### config.mk
export PLATFORM = ihp-sg13g2
export DESIGN_NAME = bats_feed_arbiter
export DESIGN_NICKNAME = d
export VERILOG_FILES = /design/src/rtl/bats_pkg.sv /design/src/rtl/bats_beat_reg.sv /design/src/rtl/bats_feed_arbiter.sv
export SDC_FILE = /design/constraint.sdc
export NUM_CORES = 1
export LEC_CHECK = 0
export BUFFER_PORTS_ARGS = -buffer_cell sg13g2_buf_4
export CORE_UTILIZATION = 43
export CTS_CLUSTER_DIAMETER = 200
export DETAILED_ROUTE_END_ITERATION = 8
export GPL_TIMING_DRIVEN = 0
export PLACE_DENSITY = 0.71
export SYNTH_ARGS = -nofsm -noshare
export SYNTH_HDL_FRONTEND = slang
export SYNTH_SLANG_ARGS = --single-unit
### constraint.sdc
create_clock -name Clk40 -period 4.1 [get_ports Clk40]
set_clock_uncertainty 0.2 [all_clocks]
set_input_delay 0.41 -clock Clk40 [delete_from_list [all_inputs] [get_ports Clk40]]
set_output_delay 0.41 -clock Clk40 [all_outputs]
set_load 0.005 [all_outputs]
### src/rtl/bats_pkg.sv
// Shared types and defaults for the BATS feed arbiter.
// Holds the FSM encoding, the beat record and the parameter defaults.
package bats_pkg;

    localparam int MAX_BEATS_DEF  = 192;
    localparam int RESET_HOLD_DEF = 5;

    typedef enum logic [2:0] {
        RST_PULSE,
        RST_WAIT,
        IDLE,
        GRANT0,
        GRANT1,
        DRAIN
    } state_t;

    typedef struct packed {
        logic [63:0] bytes;
        logic [7:0]  enables;
        logic        last;
    } beat_t;

    function automatic logic [7:0] sat_inc(input logic [7:0] v);
        return (v == 8'hFF) ? v : v + 8'd1;
    endfunction

endpackage

### src/rtl/bats_beat_reg.sv
// Output register stage toward the parser input.
// A loaded beat stays put with valid high until the parser takes it.
module bats_beat_reg (
    input  logic        clk,
    input  logic        rst,
    input  logic        load,
    input  logic [63:0] bytes,
    input  logic [7:0]  enables,
    input  logic        m_ready,
    output logic [63:0] m_bytes,
    output logic [7:0]  m_byte_enables,
    output logic        m_data_valid
);

    always_ff @(posedge clk or posedge rst) begin
        if (rst) begin
            m_bytes        <= '0;
            m_byte_enables <= '0;
            m_data_valid   <= 1'b0;
        end else if (load) begin
            m_bytes        <= bytes;
            m_byte_enables <= enables;
            m_data_valid   <= 1'b1;
        end else if (m_ready) begin
            m_data_valid   <= 1'b0;
        end
    end

endmodule

### src/rtl/bats_feed_arbiter.sv
// Two-source payload arbiter feeding the UDP parser input.
// Round-robin at payload boundaries, overlong payloads are drained and reset the parser.
module bats_feed_arbiter
    import bats_pkg::*;
#(
    parameter int MAX_BEATS  = MAX_BEATS_DEF,
    parameter int RESET_HOLD = RESET_HOLD_DEF
) (
    input  logic        Clk40,
    input  logic        reset,
    input  logic [63:0] s0_bytes,
    input  logic [7:0]  s0_byte_enables,
    input  logic        s0_valid,
    input  logic        s0_last,
    output logic        s0_ready,
    input  logic [63:0] s1_bytes,
    input  logic [7:0]  s1_byte_enables,
    input  logic        s1_valid,
    input  logic        s1_last,
    output logic        s1_ready,
    output logic [63:0] m_bytes,
    output logic [7:0]  m_byte_enables,
    output logic        m_data_valid,
    input  logic        m_ready,
    output logic        parser_reset,
    output logic [31:0] pkt_count0,
    output logic [31:0] pkt_count1,
    output logic [15:0] abort_count
);

    localparam logic [7:0] BEAT_LIMIT = 8'(MAX_BEATS);
    localparam logic [7:0] HOLD_LAST  =
        (RESET_HOLD > 1) ? 8'(RESET_HOLD - 1) : 8'd0;

    state_t     state;
    logic       cur_src;
    logic       last_grant;
    logic [7:0] beat_cnt;
    logic [7:0] hold_cnt;

    beat_t      beat;
    logic       src_valid;
    logic       granted;
    logic       port_ready;
    logic       accept;
    logic       overrun;
    logic       load;

    assign beat = cur_src ? {s1_bytes, s1_byte_enables, s1_last}
                          : {s0_bytes, s0_byte_enables, s0_last};
    assign src_valid = cur_src ? s1_valid : s0_valid;

    assign granted    = (state == GRANT0) || (state == GRANT1);
    // While draining, the aborted source is swallowed regardless of the parser.
    assign port_ready = (state == DRAIN) ||
                        (granted && (!m_data_valid || m_ready));
    assign s0_ready   = port_ready && !cur_src;
    assign s1_ready   = port_ready && cur_src;

    assign accept  = port_ready && src_valid;
    assign overrun = granted && accept && !beat.last &&
                     (beat_cnt == BEAT_LIMIT);
    assign load    = granted && accept && !overrun &&
                     (beat.enables != 8'd0);

    bats_beat_reg u_beat_reg (
        .clk            (Clk40),
        .rst            (reset),
        .load           (load),
        .bytes          (beat.bytes),
        .enables        (beat.enables),
        .m_ready        (m_ready),
        .m_bytes        (m_bytes),
        .m_byte_enables (m_byte_enables),
        .m_data_valid   (m_data_valid)
    );

    always_ff @(posedge Clk40 or posedge reset) begin
        if (reset) begin
            state        <= RST_PULSE;
            parser_reset <= 1'b0;
            hold_cnt     <= '0;
            beat_cnt     <= '0;
            cur_src      <= 1'b0;
            last_grant   <= 1'b1;
            pkt_count0   <= '0;
            pkt_count1   <= '0;
            abort_count  <= '0;
        end else begin
            parser_reset <= 1'b0;
            case (state)
                RST_PULSE: begin
                    parser_reset <= 1'b1;
                    hold_cnt     <= '0;
                    state        <= RST_WAIT;
                end
                RST_WAIT: begin
                    if (hold_cnt >= HOLD_LAST) state <= IDLE;
                    else hold_cnt <= hold_cnt + 8'd1;
                end
                IDLE: begin
                    beat_cnt <= '0;
                    if (s0_valid && (!s1_valid || last_grant)) begin
                        cur_src    <= 1'b0;
                        last_grant <= 1'b0;
                        state      <= GRANT0;
                    end else if (s1_valid) begin
                        cur_src    <= 1'b1;
                        last_grant <= 1'b1;
                        state      <= GRANT1;
                    end
                end
                GRANT0, GRANT1: begin
                    if (accept) begin
                        beat_cnt <= sat_inc(beat_cnt);
                        if (overrun) begin
                            state <= DRAIN;
                        end else if (beat.last) begin
                            if (cur_src) pkt_count1 <= pkt_count1 + 32'd1;
                            else pkt_count0 <= pkt_count0 + 32'd1;
                            state <= IDLE;
                        end
                    end
                end
                DRAIN: begin
                    if (accept && beat.last) begin
                        abort_count <= abort_count + 16'd1;
                        state       <= RST_PULSE;
                    end
                end
                default: state <= RST_PULSE;
            endcase
        end
    end

endmodule

==> results of run 1 <==
-- stage by stage --
| stage | power (mW) | instance area, sq um | util | hold WS, ns | TNS [ns] |
|---|---|---|---|---|---|
| after floorplan | 3.72 | 15200 | - | 0.0548 | 0 |
| after global placement | 4.54 | 19700 | 0.565 | 0.0650 | -159.11 |
| after detailed placement | 4.61 | 20100 | 0.580 | 0.0665 | 0 |
| after CTS | 6.36 | 21700 | 0.625 | 0.0255 | 0 |
| after global routing | 6.61 | 21700 | 0.625 | 0.0272 | 0 |
| final | 6.32 | 21700 | 0.625 | 0.0493 | 0 |
-- per-layer routing --
metal | track usage | up-vias
Metal1 | - | 3903
Metal2 | 0.265 | 3396
Metal4 | 0 | 4
Metal3 | 0.168 | 92
Metal5 | 0 | -
-- worst max-delay path by stage --
stage	end	slack, ns	cells after the start
floorplan	abort_count[0]	0.31	1
global placement	pkt_count0[20]	-0.99	2
detailed placement	u_beat_reg.m_bytes[13]	1.43	12
CTS	u_beat_reg.m_bytes[10]	1.44	14
global route	u_beat_reg.m_bytes[13]	1.29	14
finish	u_beat_reg.m_bytes[10]	1.52	14
-- sequential cells by signal, indices dropped and copies added (netlist names) --
register	flops
u_beat_reg.m_byte_enables	8
u_beat_reg.m_data_valid	1
parser_reset	1
state	3
pkt_count1	32
last_grant	1
pkt_count0	32
beat_cnt	8
hold_cnt	8
cur_src	1
u_beat_reg.m_bytes	64
abort_count	16
-- cells by family after synthesis --
logic type	share of synthesized area
AOI/OAI and AO/OA	0.109
muxes	0.00835
DFF	0.564
xor gates and xnor gates	0.0773
buffers and inverters	0.0398
and+or+nand+nor	0.202
-- layout by cell type, fill, tap and decap left out, types with 2 or more instances in the layout --
cell type and count:
a21o_1 6, a21oi_1 155, and2_1 9, and3_1 7
and4_1 10, buf_1 95, buf_16 18, buf_2 11
buf_4 311, buf_8 33, dfrbpq_1 175, inv_1 42
mux2_1 7, nand2_1 47, nand2b_1 7, nand2b_2 3
nand3_1 30, nand3b_1 3, nand4_1 19, nor2_1 99
nor2b_1 78, nor3_1 12, nor3_2 2, nor4_1 9
o21ai_1 16, or2_1 4, or4_1 4, xnor2_1 52
xor2_1 29
-- layout make-up --
| cell class | instances | area [sq um] | area share |
|---|---|---|---|
| inverters | 27 | 147 | 0.00676 |
| clock buffers | 49 | 1500 | 0.0692 |
| plain buffers | 45 | 459 | 0.0211 |
| multi-input cells | 612 | 6030 | 0.278 |
| repair buffers | 374 | 4940 | 0.227 |
| clock inverters | 15 | 81.6 | 0.00376 |
| flip-flops and latches | 175 | 8570 | 0.395 |
-- worst max-delay path: cells and delay by family (launching register included) --
| kind | cells | cell delay (ns) |
|---|---|---|
| buffers and inverters | 9 | 1.38 |
| DFF | 1 | 0.20 |
| AOI/OAI and AO/OA | 2 | 0.24 |
| and+or+nand+nor | 3 | 0.44 |
-- power by group --
| group | internal (mW) | total, mW | switching [mW] |
|---|---|---|---|
| sequential | 2.89 | 3.07 | 0.180 |
| clock | 1.17 | 1.73 | 0.565 |
| combinational | 0.778 | 1.51 | 0.732 |
==> results by group, run 1 <==
Floorplan
  • Initial cell density of the core: 0.438
  • Die Height: 223 um
  • # Taps: 0
  • IO Count: 307
  • Die area: 49800 sq um
  • Chip Width: 223 um
  • Core area: 34800 sq um
  • Std-Cell Rows: 49

Critical path
  • RR Endpoint: u_beat_reg.m_bytes[10]
  • CP dominant cell by count: buf_1
  • Critical path's slowest cell: buf_1
  • R2R setup slack: 1.52 ns
  • Req. time, crit path: 4.13 ns
  • Crit-path cells: buf_16 -> buf_1 -> nand2b_2 -> o21ai_1 -> buf_4 -> and2_1 -> and4_1 -> buf_2 -> buf_1 -> buf_4 -> buf_1 -> buf_2 -> buf_1 -> a21oi_1
  • Crit-path max cell delay: 0.22 ns
  • Worst Setup End Kind: flop
  • Crit start category: flop
  • Worst Path Class, Setup: flop to flop
  • Setup crit start: state[1]
  • Worst-path maximum fanout: 8
  • CP arrival: 2.62 ns
  • R2R depth: 14
  • RR Startpoint: state[1]

Routing
  • Post-DR wirelength/cell: 30.4 um
  • Routed Metal3 length: 17300 um
  • WL Metal4: 720 um
  • Routed Antenna Nets: 0
  • Vias per Instance: 5.70
  • DRC: 0
  • Overall via count from detail_route: 7395
  • DRT Wirelength: 39500 um
  • Metal2 WL: 21500 um
  • Drt pass-1 iters: 5
  • Max Used Layer: Metal5
  • Detailed Route Iter0 Violations: 269

Flow run
  • Max-Cap Viols: 0

Placement
  • Worst slack at placement: 1.43 ns
  • Port Buffers: 306
  • Routability cong.: 0.568
  • Cells after DPL: 1233
  • DP Wirelength: 31900 um

STA
  • RSZ-0062 raised after global routing: no
  • Fin crit share: 0.630
  • Final slew viol count: 0
  • Max-fanout violation count: 1
  • Final min period: 2.58 ns
  • Final Hold Vio Count: 0
  • Fmax: 387 MHz
  • Setup Viol. Count Final: 0
  • Setup ws final: 1.52 ns
  • Slew margin rel.: 0.879
  • Worst slew pin tran: 0.303 ns

Yosys
  • Warnings from Yosys: 1
  • Post-Syn Area: 15200 sq um
  • Syn Area/Cell: 17.7 sq um
  • Post-synth top area cell: dfrbpq_1
  • Distinct cell type count after synthesis: 32
  • Top cell type's share of synthesized area: 0.564
  • Post-Synthesis Cells: 859
  • Dominant cell by count in the synthesized netlist: dfrbpq_1
  • Synth Net Count: 1010
  • Synth top cells by count: dfrbpq_1 (175), a21oi_1 (155), nor2_1 (99), nor2b_1 (78), xnor2_1 (52)
  • Top_reg_cell synth: dfrbpq_1
  • Synthesized flop and latch total: 175
  • Post-synthesis sequential area ratio: 0.564
  • Largest cells by area after synthesis: dfrbpq_1 (56%), a21oi_1 (9.2%), xnor2_1 (5.0%)

Clocking
  • Skew-Pair Late Insertion Delay: 0.37 ns
  • Clock-pin transition on the worst setup and hold timing paths: 0.03 ns
  • Hold Buf Count CTS: 0
  • Post-CTS setup buffers: 0
  • Clock sink total: 175
  • CTS H-tree depth: 5
  • Clk buf depth: 3
  • CTS root buf: buf_8
  • PostCTS Resize Cnt: 0
  • CTS buffer count: 49
  • TritonCTS clock tree: built

Status
  • Outcome: finished, violations left
  • Failing checks: fanout limit

Finish
  • Area growth syn-to-layout: 42.9%
  • Diodes inserted: 0
  • Share of layout cells above drive strength 1: 0.292
  • Total Nets Final: 1435
  • Fill count: 1761
  • Cell Count, Final, Fillers Out: 1297

Pwr
  • VDD IR max: 3.73 mV
  • Pleak: 995 nW
  • P per Cell Area: 291 nW/um^2

Min path
  • Hold Path Cell Cnt: 3
  • HP Start: s0_valid
  • Hold WC Path Type: primary input to flop
  • Worst Hold End: last_grant

Global route
  • Antenna violations before repair: 0
  • GRT Total Usage: 0.106
  • Largest net degree at the start of global routing: 17
  • First-pass GRT wire length: 59100 um
  • Vias in the first global route: 8057
  • Grt ovf: 0
Note: power is estimated with default switching activity, not from simulation.
==> run 2: changes to the inputs <==
--- a/config.mk
+++ b/config.mk
@@ -5,12 +5,13 @@
 export SDC_FILE = /design/constraint.sdc
 export NUM_CORES = 1
 export LEC_CHECK = 0
+export ABC_AREA = 1
 export BUFFER_PORTS_ARGS = -buffer_cell sg13g2_buf_4
 export CORE_UTILIZATION = 43
 export CTS_CLUSTER_DIAMETER = 200
 export DETAILED_ROUTE_END_ITERATION = 8
 export GPL_TIMING_DRIVEN = 0
-export PLACE_DENSITY = 0.71
+export PLACE_DENSITY = 0.74
 export SYNTH_ARGS = -nofsm -noshare
 export SYNTH_HDL_FRONTEND = slang
 export SYNTH_SLANG_ARGS = --single-unit
==> constraint.sdc (replaced) <==
create_clock -name Clk40 -period 2.3 [get_ports Clk40]
set_clock_uncertainty 0.2 [all_clocks]
set_input_delay 0.23 -clock Clk40 [delete_from_list [all_inputs] [get_ports Clk40]]
set_output_delay 0.23 -clock Clk40 [all_outputs]
set_load 0.005 [all_outputs]
==> run 2 against run 1 <==
  * The flow finishes with violations (fanout limit, setup timing)
  * Critical endpoint is now pkt_count1[28]
  * Critical path depth grew 6
  * Sequential share of layout area down 4.9 points
  * Combinational power increased by 120%
  * Routed wire length increased by 22%
  * Critical path type unchanged
  * Clock power increased by 79%
  * Synthesized cell count grew 2.1%
  * Worst setup slack lost 1.6 ns
==> results by group, run 2 <==
Pwr
  • Flop pwr share: 0.455 (-0.031)
  • Logic gate share of total power: 0.280 (+0.041)
  • Internal Power: 8.85 mW (+83%)
  • Switch share: 0.242 (+0.00815)
  • P per Cell Area: 470 nW/um^2 (+62%)
  • Pleak: 810 nW (-19%)
  • Switching Power: 2.82 mW (+91%)
  • VDD IR max: 12.7 mV (+240%)
  • Clock power frac: 0.266 (-0.009)

Finish
  • Fill count: 1353 (-23%)
  • Total Nets Final: 1718 (+20%)
  • Diodes inserted: 0 (unchanged)
  • Max reg flops: 64 (unchanged)
  • Biggest regs: u_beat_reg.m_bytes (64), pkt_count0 (32), pkt_count1 (32)
  • Area of the multi-input gates: 5660 sq um (-6.1%)
  • Most flops, register: u_beat_reg.m_bytes
  • Sequential cell area: 8590 sq um (+0.21%)
  • Area growth syn-to-layout: 68.4%
  • Most common cell after layout, fill and taps aside: buf_4
  • Share of layout cells above drive strength 1: 0.282 (-0.0106)
  • Most frequent cells in the layout: buf_4 (316), buf_1 (188), dfrbpq_1 (165)
  • Fin util: 0.741 (+0.116)

Critical path
  • CP dominant cell by count: nand2_2
  • Worst Setup End Kind: flop
  • Worst-path maximum fanout: 2 (-6)
  • R2R depth: 20 (+6)
  • CP arrival: 2.47 ns (-0.15 ns)
  • Worst Path Class, Setup: flop to flop
  • Crit start category: flop
  • Crit-path max cell delay: 0.19 ns (-0.03 ns)
  • Req. time, crit path: 2.35 ns (-1.78 ns)
  • Crit-path cells: nand3_1 -> nor2b_1 -> buf_1 -> nand2_2 -> nor2b_2 -> nand2_2 -> nor2b_2 -> nand2_2 -> nor2b_2 -> nand3_1 -> nor3_2 -> nand4_1 -> nor3_2 -> nand4_1 -> buf_2 -> buf_1 -> buf_2 -> nor2_2 -> nand2_2 -> xnor2_1
  • Critical path's slowest cell: dfrbpq_2

STA
  • Final Hold Vio Count: 0 (unchanged)
  • Fmax: 413 MHz (+6.7%)
  • Max-fanout violation count: 1 (unchanged)
  • Setup Viol. Count Final: 10 (+10)
  • Fin crit share: 1.05 (+0.423)
  • Worst slew pin tran: 0.289 ns (-0.0135 ns)
  • RSZ-0062 raised after global routing: yes
  • Setup ws final: -0.121 ns (-1.64 ns)
  • Final slew viol count: 0 (unchanged)
  • Final min period: 2.42 ns (-0.161 ns)
  • Slew margin rel.: 0.885 (+0.00540)

Routing
  • Detailed Route Iter0 Violations: 565 (+110%)
  • Routed Antenna Nets: 0 (unchanged)
  • WL Metal4: 3230 um (+350%)
  • Routed Metal3 length: 18900 um (+9.6%)
  • Post-DR wirelength/cell: 30.6 um (+0.40%)
  • DRT Wirelength: 48300 um (+22%)
  • Metal2 WL: 26100 um (+21%)
  • DRC: 0 (unchanged)
  • Drt pass-1 iters: 4 (-1)
  • Overall via count from detail_route: 9116 (+23%)
  • Vias per Instance: 5.77 (+1.2%)

Global route
  • Largest net degree at the start of global routing: 17 (unchanged)
  • Antenna violations before repair: 0 (unchanged)
  • GRT Total Usage: 0.128 (+0.0224)
  • First-pass GRT wire length: 70200 um (+19%)
  • Grt ovf: 0 (unchanged)
  • Vias in the first global route: 9096 (+13%)

Placement
  • Worst slack at placement: -0.522 ns (-1.95 ns)
  • DP Wirelength: 31300 um (-2.1%)
  • Port Buffers: 306 (unchanged)
  • Routability cong.: 0.514 (-9.4%)

Min path
  • Hold WC Path Type: primary input to flop
  • Hold Path Cell Cnt: 3 (unchanged)

Yosys
  • Synth top cells by count: dfrbpq_1 (175), o21ai_1 (158), nand2_1 (133), nand2b_1 (74), inv_1 (71)
  • Post-synthesis simple-gate area fraction: 0.196 (-0.00645)
  • Top cell type's share of synthesized area: 0.581 (+0.0173)
  • Post-synthesis sequential area ratio: 0.581 (+0.0173)
  • Post-synthesis compound-gate area fraction: 0.112 (+0.00285)
  • Synth Net Count: 1028 (+1.8%)
  • Dominant cell by count in the synthesized netlist: dfrbpq_1
  • Post-Syn Area: 14800 sq um (-3.0%)
  • Distinct cell type count after synthesis: 24 (-25%)
  • Synthesized flop and latch total: 175 (unchanged)
  • Mux contribution to synthesized area: 0 (-0.00835)
  • Largest family of logic cells by synthesized area: simple AND/OR/NAND/NOR gates
  • Largest cells by area after synthesis: dfrbpq_1 (58%), o21ai_1 (9.7%), nand2_1 (6.5%)
  • Post-synth top area cell: dfrbpq_1
  • Post-Synthesis Cells: 877 (+2.1%)
  • Xor and xnor fraction of the mapped netlist area: 0.0679 (-0.00943)
  • Syn Area/Cell: 16.8 sq um (-5.0%)
  • Warnings from Yosys: 1 (unchanged)
  • Top_reg_cell synth: dfrbpq_1

Clocking
  • TritonCTS clock tree: built
  • CTS buffer count: 49 (unchanged)
  • Clock-pin transition on the worst setup and hold timing paths: 0.03 ns (about the same)
  • Clock sink total: 175 (unchanged)
  • Clk buf depth: 3 (unchanged)
  • Skew-Pair Late Insertion Delay: 0.37 ns (about the same)
  • CTS H-tree depth: 5 (unchanged)
  • CTS root buf: buf_8

Floorplan
  • # Taps: 0 (unchanged)
  • Die area: 48500 sq um (-2.5%)
  • Std-Cell Rows: 48 (-2.0%)
  • IO Count: 307 (unchanged)
  • Core area: 33500 sq um (-3.5%)
  • Chip Width: 220 um (-1.3%)
  • Die Height: 220 um (-1.3%)
  • Initial cell density of the core: 0.440 (+0.00255)

Flow run
  • Max-Cap Viols: 0 (unchanged)

Status
  • Outcome: finished, violations left
  • Failing checks: fanout limit, setup timing
==> run 2: critical path: cells and delay by family (launching register included) <==
kind	cells	cell delay [ns]
buf+inv	4	0.37
flops	1	0.19
xor+xnor	1	0.09
simple gates	15	1.47
==> run 2: routing by layer <==
metal,vias to the layer above,track usage,part of all wire
Metal1,4401,-,-
Metal2,4291,0.341,0.54
Metal3,422,0.179,0.39
Metal4,2,0.0109,0.067
Metal5,-,0.000722,0.0016
==> run 2: cell type report <==
| cell class | instances | area share |
|---|---|---|
| plain buffers | 35 | 0.0109 |
| inverters | 71 | 0.0158 |
| clock inverters | 15 | 0.00329 |
| flip-flops and latches | 175 | 0.346 |
| repair buffers | 640 | 0.336 |
| multi-input cells | 595 | 0.228 |
| clock buffers | 49 | 0.0605 |
==> run 2: power by group through the flow <==
stage | registers, mW | logic, mW | clock network, mW
final | 5.30 | 3.27 | 3.10
after global routing | 5.34 | 3.51 | 3.23
after CTS | 5.27 | 3.07 | 3.10
after detailed placement | 5.30 | 2.42 | 0
after global placement | 5.29 | 2.30 | 0
after floorplan | 5.26 | 1.03 | 0
==> run 2: worst paths after layout <==
kind,start,end,slack (ns)
setup / recovery,pkt_count1[0],pkt_count1[28],-0.12
hold / removal,s0_byte_enables[5],u_beat_reg.m_byte_enables[5],0.03
setup reg to reg,pkt_count1[0],pkt_count1[28],-0.12
hold reg to reg,abort_count[15],abort_count[15],0.08
max in group asynchronous,reset,u_beat_reg.m_bytes[7],1.02
min in group asynchronous,reset,abort_count[6],0.23
==> run 2: logic make-up (layout without fill, tap and decap cells) <==
| logic type | count (synthesis) | after routing |
|---|---|---|
| and+or+nand+nor | 346 | 346 |
| xor gates and xnor gates | 69 | 69 |
| AOI/OAI and AO/OA | 180 | 180 |
| DFF | 175 | 175 |
| buffers and inverters | 107 | 810 |
==> run 2: repair_timing <==
| action | 4_1_cts | 5_1_grt |
|---|---|---|
| hold buffers | 144 | 1 |
| pin swaps | 27 | 34 |
| setup buffers | 121 | 36 |
| hold endpoints to repair | 75 | 1 |
| gates resized for setup | 35 | 57 |
| setup endpoints to repair | 107 | 103 |
==> run 2: metrics by stage <==
step / hold slack (ns) / power (mW) / cell area [sq um] / TNS (ns) / instances
after floorplan: 0.0654 / 6.29 / 14800 / -0.0608 / 877
after global placement: 0.0730 / 7.59 / 19200 / -92.25 / 1183
after detailed placement: 0.0750 / 7.72 / 19700 / -28.89 / 1248
after CTS: 0.00228 / 11.4 / 24600 / -0.374 / 1570
after global routing: 0.0276 / 12.1 / 24900 / -3.10 / 1580
final: 0.0275 / 11.7 / 24900 / -0.681 / 1580
==> run 3: changes to the inputs <==
--- a/config.mk
+++ b/config.mk
@@ -5,7 +5,6 @@
 export SDC_FILE = /design/constraint.sdc
 export NUM_CORES = 1
 export LEC_CHECK = 0
-export ABC_AREA = 1
 export BUFFER_PORTS_ARGS = -buffer_cell sg13g2_buf_4
 export CORE_UTILIZATION = 43
 export CTS_CLUSTER_DIAMETER = 200
==> run 3 against run 2 <==
  * The flow finishes with violations (fanout limit)
  * Via count is 7.5% lower
  * Routed wire length is 8.2% lower
  * Largest cell class is now registers
  * Clock power hardly changed
  * Sequential power is 4% higher
  * Critical path type is now flop to primary output
==> results by group, run 3 (synthesis results as in run 1) <==
Finish
  • Max reg flops: 64 (unchanged)
  • Most frequent cells in the layout: buf_4 (318), dfrbpq_1 (175), a21oi_1 (155)
  • Total Nets Final: 1585 (-7.7%)
  • Area growth syn-to-layout: 59.5%
  • Biggest regs: u_beat_reg.m_bytes (64), pkt_count0 (32), pkt_count1 (32)
  • Most common cell after layout, fill and taps aside: buf_4
  • Diodes inserted: 0 (unchanged)
  • Cell Count, Final, Fillers Out: 1447 (-8.4%)
  • Share of layout cells above drive strength 1: 0.272 (-0.00936)
  • Most flops, register: u_beat_reg.m_bytes

Clocking
  • Clock-pin transition on the worst setup and hold timing paths: 0.03 ns (about the same)
  • Skew-Pair Late Insertion Delay: 0.37 ns (about the same)
  • TritonCTS clock tree: built
  • Post-CTS setup buffers: 0 (-100%)
  • CTS H-tree depth: 5 (unchanged)
  • Clk buf depth: 3 (unchanged)
  • CTS root buf: buf_8
  • CTS buffer count: 49 (unchanged)
  • Clock sink total: 175 (unchanged)

Floorplan
  • Initial cell density of the core: 0.438 (-0.00255)
  • # Taps: 0 (unchanged)
  • Std-Cell Rows: 49 (+2.1%)
  • Core area: 34800 sq um (+3.7%)
  • IO Count: 307 (unchanged)
  • Die area: 49800 sq um (+2.6%)
  • Die Height: 223 um (+1.3%)
  • Chip Width: 223 um (+1.3%)

Critical path
  • CP dominant cell by count: buf_1
  • Stages on the worst setup path: 8 (-60%)
  • Crit-path max cell delay: 0.23 ns (+0.04 ns)
  • Crit-path cells: buf_2 -> buf_1 -> buf_1 -> buf_1 -> buf_1 -> buf_2 -> a21oi_1 -> buf_4
  • Worst setup path end: s0_ready
  • Worst Path Class, Setup: flop to primary output
  • RR Startpoint: state[1]
  • RR Endpoint: u_beat_reg.m_bytes[36]
  • R2R setup slack: 0.14 ns (+0.26 ns)
  • R2R depth: 14 (-30%)
  • Crit start category: flop
  • Largest delay contributor family on the critical path: buffers and inverters
  • Critical path's slowest cell: buf_1
  • Setup crit start: cur_src
  • Req. time, crit path: 1.87 ns (-0.48 ns)
  • Worst Setup End Kind: primary output
  • Worst Path Buf+Inv: 7 (+3)
  • Worst-path maximum fanout: 8 (+6)
  • CP arrival: 1.73 ns (-0.74 ns)

STA
  • Setup ws final: 0.143 ns (+0.264 ns)
  • Worst slew pin tran: 0.355 ns (+0.0655 ns)
  • Final slew viol count: 0 (unchanged)
  • RSZ-0062 raised after global routing: no
  • Fmax: 464 MHz (+12%)
  • Final min period: 2.16 ns (-0.264 ns)
  • Fin crit share: 0.938 (-0.115)
  • Setup Viol. Count Final: 0 (-10)
  • Max-fanout violation count: 1 (unchanged)
  • Slew margin rel.: 0.858 (-0.0261)
  • Final Hold Vio Count: 0 (unchanged)

Routing
  • DRC: 0 (unchanged)
  • Overall via count from detail_route: 8434 (-7.5%)
  • Detailed Route Iter0 Violations: 450 (-20%)
  • Routed Antenna Nets: 0 (unchanged)
  • DRT Wirelength: 44300 um (-8.2%)
  • Post-DR wirelength/cell: 30.6 um (+0.25%)
  • Vias per Instance: 5.83 (+1.0%)
  • Drt pass-1 iters: 5 (+1)

Placement
  • Port Buffers: 306 (unchanged)
  • Worst slack at placement: -0.313 ns (+0.209 ns)
  • Routability cong.: 0.564 (+9.6%)
  • Cells after DPL: 1232 (-1.3%)
  • DP Wirelength: 32400 um (+3.5%)

Global route
  • Largest net degree at the start of global routing: 17 (unchanged)
  • Antenna violations before repair: 0 (unchanged)
  • GRT Total Usage: 0.119 (-0.00972)
  • Vias in the first global route: 8941 (-1.7%)
  • Grt ovf: 0 (unchanged)
  • First-pass GRT wire length: 66900 um (-4.7%)

Pwr
  • P per Cell Area: 497 nW/um^2 (+5.8%)
  • VDD IR max: 4.94 mV (-61%)
  • Total Power: 12.1 mW (+3.3%)
  • Pleak: 911 nW (+13%)

Status
  • Outcome: finished, violations left
  • Failing checks: fanout limit

Flow run
  • Max-Cap Viols: 0 (unchanged)

Min path
  • Hold WC Path Type: flop to flop
run 3: worst reg2reg max path, delay by kind of cell, from the launching register on:
family,cells,stage delay (ns)
flip-flops,1,0.20
AO/OA/AOI/OAI,2,0.22
AND/OR/NAND/NOR,3,0.41
buffers and inverters,9,1.01
run 3: report_power, final:
group | total, mW | switching (mW) | internal [mW]
Combinational | 3.47 | 1.49 | 1.98
Sequential | 5.49 | 0.331 | 5.16
Clock | 3.09 | 1.01 | 2.08
Total | 12.1 | 2.83 | 9.22
run 3: through the flow:
stage,hold slack (ns),utilization,area (sq um),setup TNS (ns)
floorplan,0.0548,-,15200,0
global placement,0.0650,0.565,19700,-87.67
detailed placement,0.0657,0.579,20100,-12.92
CTS,0.0747,0.697,24200,0
global route,0.0861,0.698,24300,0
finish,0.0722,0.698,24300,0
run 3: per-layer routing:
metal | routed length, um | global-route usage | vias to the layer above | part of all wire
Metal5 | 0 | 0 | - | 0
Metal2 | 24300 | 0.310 | 3951 | 0.55
Metal1 | - | - | 4215 | -
Metal3 | 17700 | 0.169 | 268 | 0.40
Metal4 | 2330 | 0.0111 | 0 | 0.053
run 3: area by class of cell:
type,instances,area (sq um)
fillers,1521,10500
repair buffers,524,7460
plain buffers,45,459
inverters,27,149
flip-flops and latches,175,8570
clock buffers,49,1500
multi-input cells,612,6030
clock inverters,15,81.6
run 3: how the worst min path moves through the flow:
stage,cells past startpoint,to,from
2_1_floorplan,1,hold_cnt[7],hold_cnt[7]
5_1_grt,1,hold_cnt[6],hold_cnt[6]
3_5_place_dp,1,hold_cnt[5],hold_cnt[5]
4_1_cts,1,hold_cnt[5],hold_cnt[5]
6_report,1,hold_cnt[7],hold_cnt[7]
3_3_place_gp,1,hold_cnt[5],hold_cnt[5]
run 3: what timing repair did:
| item | 4_1_cts | 5_1_grt |
|---|---|---|
| hold buffers | 151 | 0 |
| endpoints found under the hold margin | 84 | 0 |
| setup endpoints to repair | 60 | 54 |
| resized for setup | 11 | 10 |
